===== src/rtl/branch_predict_unit.sv =====
// rtl/branch_predict_unit.sv - direct-mapped BTB with saturating direction counters
module branch_predict_unit #(
    parameter int ENTRIES = 16,
    parameter int CNT_W   = 2,
    localparam int IDX_W  = $clog2(ENTRIES),
    localparam int TAG_W  = 30 - IDX_W
) (
    input  logic        clk,
    input  logic        rst_n,
    input  logic [31:0] if_pc,
    output logic        pred_hit,
    output logic        pred_taken,
    output logic [31:0] pred_target,
    input  logic        ex_valid,
    input  logic        ex_is_branch,
    input  logic        ex_is_jump,
    input  logic [31:0] ex_pc,
    input  logic        ex_taken,
    input  logic [31:0] ex_target,
    input  logic        ex_pred_taken,
    input  logic [31:0] ex_pred_target,
    input  logic        flush_btb,
    output logic        modify_pc,
    output logic [31:0] update_pc,
    output logic [31:0] br_count,
    output logic [31:0] mp_count
);

    localparam logic [CNT_W-1:0] CNT_MAX  = '1;
    localparam logic [CNT_W-1:0] CNT_INIT = CNT_W'(1) << (CNT_W - 1);

    logic             r_valid  [ENTRIES];
    logic [TAG_W-1:0] r_tag    [ENTRIES];
    logic [31:0]      r_target [ENTRIES];
    logic [CNT_W-1:0] r_cnt    [ENTRIES];
    logic [31:0]      r_br_count;
    logic [31:0]      r_mp_count;

    logic [IDX_W-1:0] w_if_idx;
    logic [TAG_W-1:0] w_if_tag;
    logic [IDX_W-1:0] w_ex_idx;
    logic [TAG_W-1:0] w_ex_tag;
    logic             w_ex_hit;
    logic             w_res;
    logic             w_act;
    logic             w_mispredict;
    logic [CNT_W-1:0] w_cnt_upd;

    // Lookup reads registered state only, so a same-cycle update is seen next cycle.
    assign w_if_idx    = if_pc[IDX_W+1:2];
    assign w_if_tag    = if_pc[31:IDX_W+2];
    assign pred_hit    = r_valid[w_if_idx] && (r_tag[w_if_idx] == w_if_tag);
    assign pred_taken  = pred_hit && r_cnt[w_if_idx][CNT_W-1];
    assign pred_target = pred_taken ? r_target[w_if_idx] : if_pc + 32'd4;

    assign w_ex_idx     = ex_pc[IDX_W+1:2];
    assign w_ex_tag     = ex_pc[31:IDX_W+2];
    assign w_ex_hit     = r_valid[w_ex_idx] && (r_tag[w_ex_idx] == w_ex_tag);
    assign w_res        = ex_valid && (ex_is_branch || ex_is_jump);
    assign w_act        = ex_is_jump || ex_taken;
    assign w_mispredict = w_res && ((w_act != ex_pred_taken) ||
                                    (w_act && (ex_pred_target != ex_target)));

    assign modify_pc = w_mispredict;
    assign update_pc = w_act ? ex_target : ex_pc + 32'd4;
    assign br_count  = r_br_count;
    assign mp_count  = r_mp_count;

    always_comb begin
        w_cnt_upd = r_cnt[w_ex_idx];
        if (ex_is_jump) begin
            w_cnt_upd = CNT_MAX;
        end else if (w_act) begin
            if (r_cnt[w_ex_idx] != CNT_MAX) w_cnt_upd = r_cnt[w_ex_idx] + CNT_W'(1);
        end else begin
            if (r_cnt[w_ex_idx] != '0) w_cnt_upd = r_cnt[w_ex_idx] - CNT_W'(1);
        end
    end

    always_ff @(posedge clk or negedge rst_n) begin
        if (!rst_n) begin
            for (int i = 0; i < ENTRIES; i++) begin
                r_valid[i]  <= 1'b0;
                r_tag[i]    <= '0;
                r_target[i] <= '0;
                r_cnt[i]    <= '0;
            end
        end else if (flush_btb) begin
            for (int i = 0; i < ENTRIES; i++) r_valid[i] <= 1'b0;
        end else if (w_res) begin
            if (w_ex_hit) begin
                r_cnt[w_ex_idx] <= w_cnt_upd;
                if (w_act) r_target[w_ex_idx] <= ex_target;
            end else if (w_act) begin
                // Allocation evicts whatever aliases into this slot.
                r_valid[w_ex_idx]  <= 1'b1;
                r_tag[w_ex_idx]    <= w_ex_tag;
                r_target[w_ex_idx] <= ex_target;
                r_cnt[w_ex_idx]    <= ex_is_jump ? CNT_MAX : CNT_INIT;
            end
        end
    end

    always_ff @(posedge clk or negedge rst_n) begin
        if (!rst_n) begin
            r_br_count <= '0;
            r_mp_count <= '0;
        end else begin
            if (w_res && (r_br_count != '1)) r_br_count <= r_br_count + 32'd1;
            if (w_mispredict && (r_mp_count != '1)) r_mp_count <= r_mp_count + 32'd1;
        end
    end

endmodule


===== config.mk =====
export PLATFORM = asap7
export DESIGN_NAME = branch_predict_unit
export DESIGN_NICKNAME = d
export VERILOG_FILES = /design/src/rtl/branch_predict_unit.sv
export SDC_FILE = /design/constraint.sdc
export NUM_CORES = 2
export LEC_CHECK = 0
export BUFFER_PORTS_ARGS = -buffer_cell BUFx4_ASAP7_75t_R
export CELL_PAD_IN_SITES_DETAIL_PLACEMENT = 1
export CELL_PAD_IN_SITES_GLOBAL_PLACEMENT = 2
export CORE_UTILIZATION = 37
export CORNER = TC
export CTS_CLUSTER_DIAMETER = 15
export DETAILED_ROUTE_END_ITERATION = 16
export GPL_ROUTABILITY_DRIVEN = 0
export GPL_TIMING_DRIVEN = 1
export HOLD_SLACK_MARGIN = 6.0
export PLACE_DENSITY = 0.83
export SLEW_MARGIN = 30
export SYNTH_ARGS = -nofsm -noshare
export SYNTH_HDL_FRONTEND = slang
export SYNTH_SLANG_ARGS = --single-unit

===== constraint.sdc =====
# times in ps, capacitances in fF
create_clock -name clk -period 940 [get_ports clk]
set_input_delay 188 -clock clk [delete_from_list [all_inputs] [get_ports clk]]
set_output_delay 188 -clock clk [all_outputs]
set_load 1 [all_outputs]

======== Yosys cells after proc, flatten, opt, wreduce, memory -nomap -nowiden ========
Cells that the tools add are included.
word-level totals
  register bits after elaboration ......... 1,040
  bits of input ports ..................... 136
  output and inout bits ................... 131
  word-level logic and storage cells ...... 154
cells by class
  add/sub/neg operators ................... 6
  magnitude comparators ................... 3
  eq/ne operators ......................... 8
  mux-type cells .......................... 46
  bitwise gates (word level) .............. 5
  reductions and logical operators ........ 20
operators with widths
  cell                     count
  $bwmux W512              1
  $bwmux W416              1
  $mux W32                 7
  $bmux W26 S4             2
  $mux W26                 5
  $bmux W32 S4             1
  $demux W32 S4            1
  $demux W26 S4            1
  $add A32 B1 Y32 const B  2
  $add A32 B3 Y32 const B  2
  $bwmux W32               2
  $mux W16                 4
  $ne A32 B32 Y1 const B   2
  $eq A26 B26 Y1           2
  $ne A32 B32 Y1           1
  $mux W2                  9
  $bmux W2 S4              2
  $or A16 B16 Y16          1
  $ge A5 B5 Y1 const B     2
  $not A4 Y5               2
  $logic_and A1 B1 Y1      9
  $reduce_and A3 Y1        3
  $bmux W1 S4              2
  $demux W2 S4             1
  11 further kinds         23

======== Logic depth before layout (Yosys ltp) ========
  depth after elaboration ................. 10
  depth in mapped cells ................... 18
  depth with buffers taken out ............ 10

======== Worst setup path after synthesis ========
Ideal clock, no wire load.
  path kind ............................... input to output
  start ................................... input port if_pc[2]
  end ..................................... output port pred_target[31]
  data arrival time ....................... 622.2 ps
  data required time ...................... 752.0 ps
  slack ................................... 129.8 ps
  cell stages on the path ................. 12
  buffers on the path ..................... 2
  cell sequence ........................... BUFx3 > BUFx3 > AND5x1 > AND5x2 > AND5x1 > AND5x1 > AND5x1 > AND4x1 > AND3x1 > XNOR2x2 > NAND2x1 > OA21x2
between the ends
  cells in the longest elaborated chain, start to end .. 8
  elaborated cells on any way between the ends .. 18
  those cells by class .................... 1 x add/sub; 1 x eq/ne; 13 x mux; 1 x bitwise; 2 x reduce/logical
ends and longest elaborated chain
  item                                          RTL line    source
  start, declared                               10          input logic [31:0] if_pc,
  $not A4 Y5 (implied by the code)              52, 53, 54
  $bmux W26 S4                                  52          assign pred_hit = r_valid[w_if_idx] && (r_tag[w_if_idx] == w_if_tag);
  $mux W26 (implied by the code) (2 in series)  52
  $eq A26 B26 Y1                                52
  $logic_and A1 B1 Y1                           52
  $logic_and A1 B1 Y1                           53          assign pred_taken = pred_hit && r_cnt[w_if_idx][CNT_W-1];
  $mux W32 (*)                                  54          assign pred_target = pred_taken ? r_target[w_if_idx] : if_pc + 32'd4;
  end, declared                                 13          output logic [31:0] pred_target,
Mark *: on every way between the ends. The rest lies on a longest branch, timed or not. The select of a mux whose other input is x is not followed.

======== Final worst setup path ========
  start ................................... input port if_pc[3]
  end ..................................... output port pred_target[24]
Same word-level chain as after synthesis.

==> metrics.txt <==
switching fraction of total power 30.7%; via count 75.6k; Slew headroom 26.7%; area of the multi-input gates 461 µm²; Syn Area/Cell 0.132 µm²; Cell Pwr Density 3890 nW/µm²; CORE AREA 2530 µm²; port bufs 266; post-synthesis cell area 938 µm²; storage element area 394 µm²; TritonCTS Buffers 67; clock latency on the worst-skew pair 103 ps; crit-path max FO 30; crit path DAT 747 ps; largest net degree at the start of global routing 153; post-synthesis adder-cell area fraction 0.0280%; # setup viols final 0; sequential power share 40.8%; worst-margin pin slew 235 ps; full die area 2740 µm²; final hold violations 0; area delta synth->final 11.4%; post-DR vias/cell 8.74; Synth cell types 48; Initial Utilization 37.1%; Final period util 99.5%; Compound-Gate Fraction of Synth Area 23.9%; Yosys reg bits 1,040; switching pwr 1.25 mW; antenna viol nets, final 0; share of cells above drive strength 1 22.3%; Filler Cell Count 15.4k; H-tree Lvls 3; Primary FF master, synth DFFASRHQNx1; Antenna Cells 0; CTS root buf BUFx16f; CP endpoint kind primary output; Initial DRC Count 2,289; clock network fraction of total power 33.1%; Final nets 8,178; DPL Wire Length 21,700 µm; hold_buf cts 0; final clock skew 12.3 ps; CTS clk-pin slew, worst paths 16 ps; worst hold path type flip-flop to flip-flop; GRT Util Overall 14.0%; Comb power frac 26.1%; largest family of logic cells by synthesized area compound AO/OA/AOI/OAI gates; Setup WS pre-CTS 9.32 ps; vias in the first global route 65.9k; status finished, final reports clean; clk buf depth 3; First-pass DRT Iterations 6; CTS tree built; Chip Width 52.4 µm; Non-Filler Instances 8,652; hold_ws 56.9 ps; internal power 2.81 mW; Placed Instances 8,515; final worst slack 4.53 ps; count of warnings emitted by yosys 1; R2R setup slack 315 ps; Pins Over Slew Limit 0; first-pass GRT wire length 45,500 µm; simple-gate share of the synthesized area 22.7%; critical path required time 752 ps; XOR/XNOR Fraction of Synth Area 2.53%; placed instance area 1000 µm²; Leak Pwr 765 nW; Rows 186; # DRC 0; Die Height 52.4 µm; sequential share of the synthesized area 42.0%; Max-Cap Viols 0; IO Pins 267; Cells after Synth 7,101; Routed Wire Length 32,900 µm; WS Path Type input pin to primary output; RSZ-0062 raised after global routing true; Critical Path Start Type input pin; Avg WL per Cell 3.80 µm; grt ovf 0; FMAX 1070 MHz; Async S/R FF share, synth 100%; clock period minus final worst setup slack 935 ps; worst-case vdd ir drop 1850 µV; area of all placed cells without fillers 1040 µm²; CTS sink cnt 1,040
cells by family after synthesis:
family          count (synthesis)
fa+ha+maj                       2
other cells                     1
simple gates                 2383
compound gates               2185
flops                        1040
xor+xnor                      148
buf+inv                      1342
power by group through the flow:
stage	sequential, mW	combinational, mW	clock, mW
finish	1.66	1.06	1.34
global route	1.67	1.10	1.39
CTS	1.66	1.04	1.35
detailed placement	1.68	1.04	0
global placement	1.68	1.03	0
floorplan	1.65	0.853	0
Yosys cell counts (all sizes together) (14+ instances only):
cell	number	area share [%]
AND2	236	2.2
AND3	540	5.0
AND4	36	0.39
AND5	14	0.23
AO21	1164	11
AO22	37	0.52
AOI21	157	2.0
AOI211	16	0.30
BUF	674	5.7
DFFASRHQN	1040	42
INV	668	3.1
NAND2	586	5.6
NOR2	578	5.4
OA21	119	1.3
OA211	525	6.5
OAI21	97	1.2
OR2	81	0.76
OR3	213	2.0
OR4	69	0.75
OR5	17	0.21
XNOR2	102	1.7
XOR2	46	0.79
critical path, stage by stage:
cell and delay [ps]:
BUFx8 25, INVx8 23, AND2x2 30, BUFx10 31, AO22x1 35, OR3x1 42
AO33x2 48, OR5x1 42, OR5x1 52, OR5x1 51, BUFx10 35, BUFx6f 29
AND2x2 23, AO21x1 22, BUFx4 26
flip-flops by register name, indices dropped and copies added, names as in the netlist:
signal / flops
br_count: 32
r_valid: 16
r_target: 512
r_tag: 416
mp_count: 32
r_cnt: 32
through the flow:
stage | setup TNS (ps) | power (mW) | utilization [%]
4_1_cts | 0 | 4.05 | 41.0
3_5_place_dp | 0 | 2.72 | 39.6
5_1_grt | -1.91 | 4.16 | 41.3
6_report | 0 | 4.06 | 41.3
2_1_floorplan | 0 | 2.50 | -
3_3_place_gp | 0 | 2.70 | 39.5
cell type report:
class                   instances  area share, %
tie cells                    1040           4.35
clock inverters                21          0.327
inverters                     668           2.82
multi-input cells            4718           44.2
well taps                     560           1.56
flip-flops and latches       1040           37.7
clock buffers                  98           3.23
repair buffers                507           5.80
cell usage in the layout (no fill, tap or decap), types with 8 or more instances in the layout:
cell type       n
AND2x2        236
BUFx16f        12
AND3x1        540
AO221x1        11
AND4x1         35
OA21x2        119
AO33x2          9
OA211x2       525
NOR2x1        578
AOI211x1       16
TIEHIx1      1040
OR2x2          81
BUFx3         148
XNOR2x2       102
BUFx6f         54
AND5x1         11
OR4x1          69
AO22x1         37
INVx1         661
NOR3x1          8
BUFx24         76
AO211x2        12
NAND2x2        16
BUFx8          10
NAND2x1       570
AOI21x1       157
BUFx10         30
XOR2x2         46
OAI21x1        97
BUFx2           8
BUFx4         262
OR3x1         213
OR5x1          17
DFFASRHQNx1  1040
AO32x1         10
AOI22x1        10
AO21x1       1158
path summary, 6_finish.rpt:
check | from | endpoint | cells after the start
min reg2reg | r_valid[15] | r_valid[15] | 1
min in group asynchronous | rst_n | r_tag[113] | 3
max | if_pc[3] | pred_target[24] | 15
max reg2reg | r_tag[130] | r_tag[226] | 13
min | r_valid[15] | r_valid[15] | 1
max in group asynchronous | rst_n | r_target[258] | 7
per-layer routing:
metal,routed length [µm],GRT usage [%]
M2,11200,32.2
M3,15700,28.3
M4,4720,4.79
M5,1180,3.13
M6,9,0.00226
M7,9,0.0221
repair_timing:
item / CTS / global route
setup buffers: 0 / 1
gates resized for setup: 0 / 8
hold endpoints to repair: 0 / 0
setup endpoints to repair: 0 / 24
No activity file was read; power rests on OpenSTA's default activity.
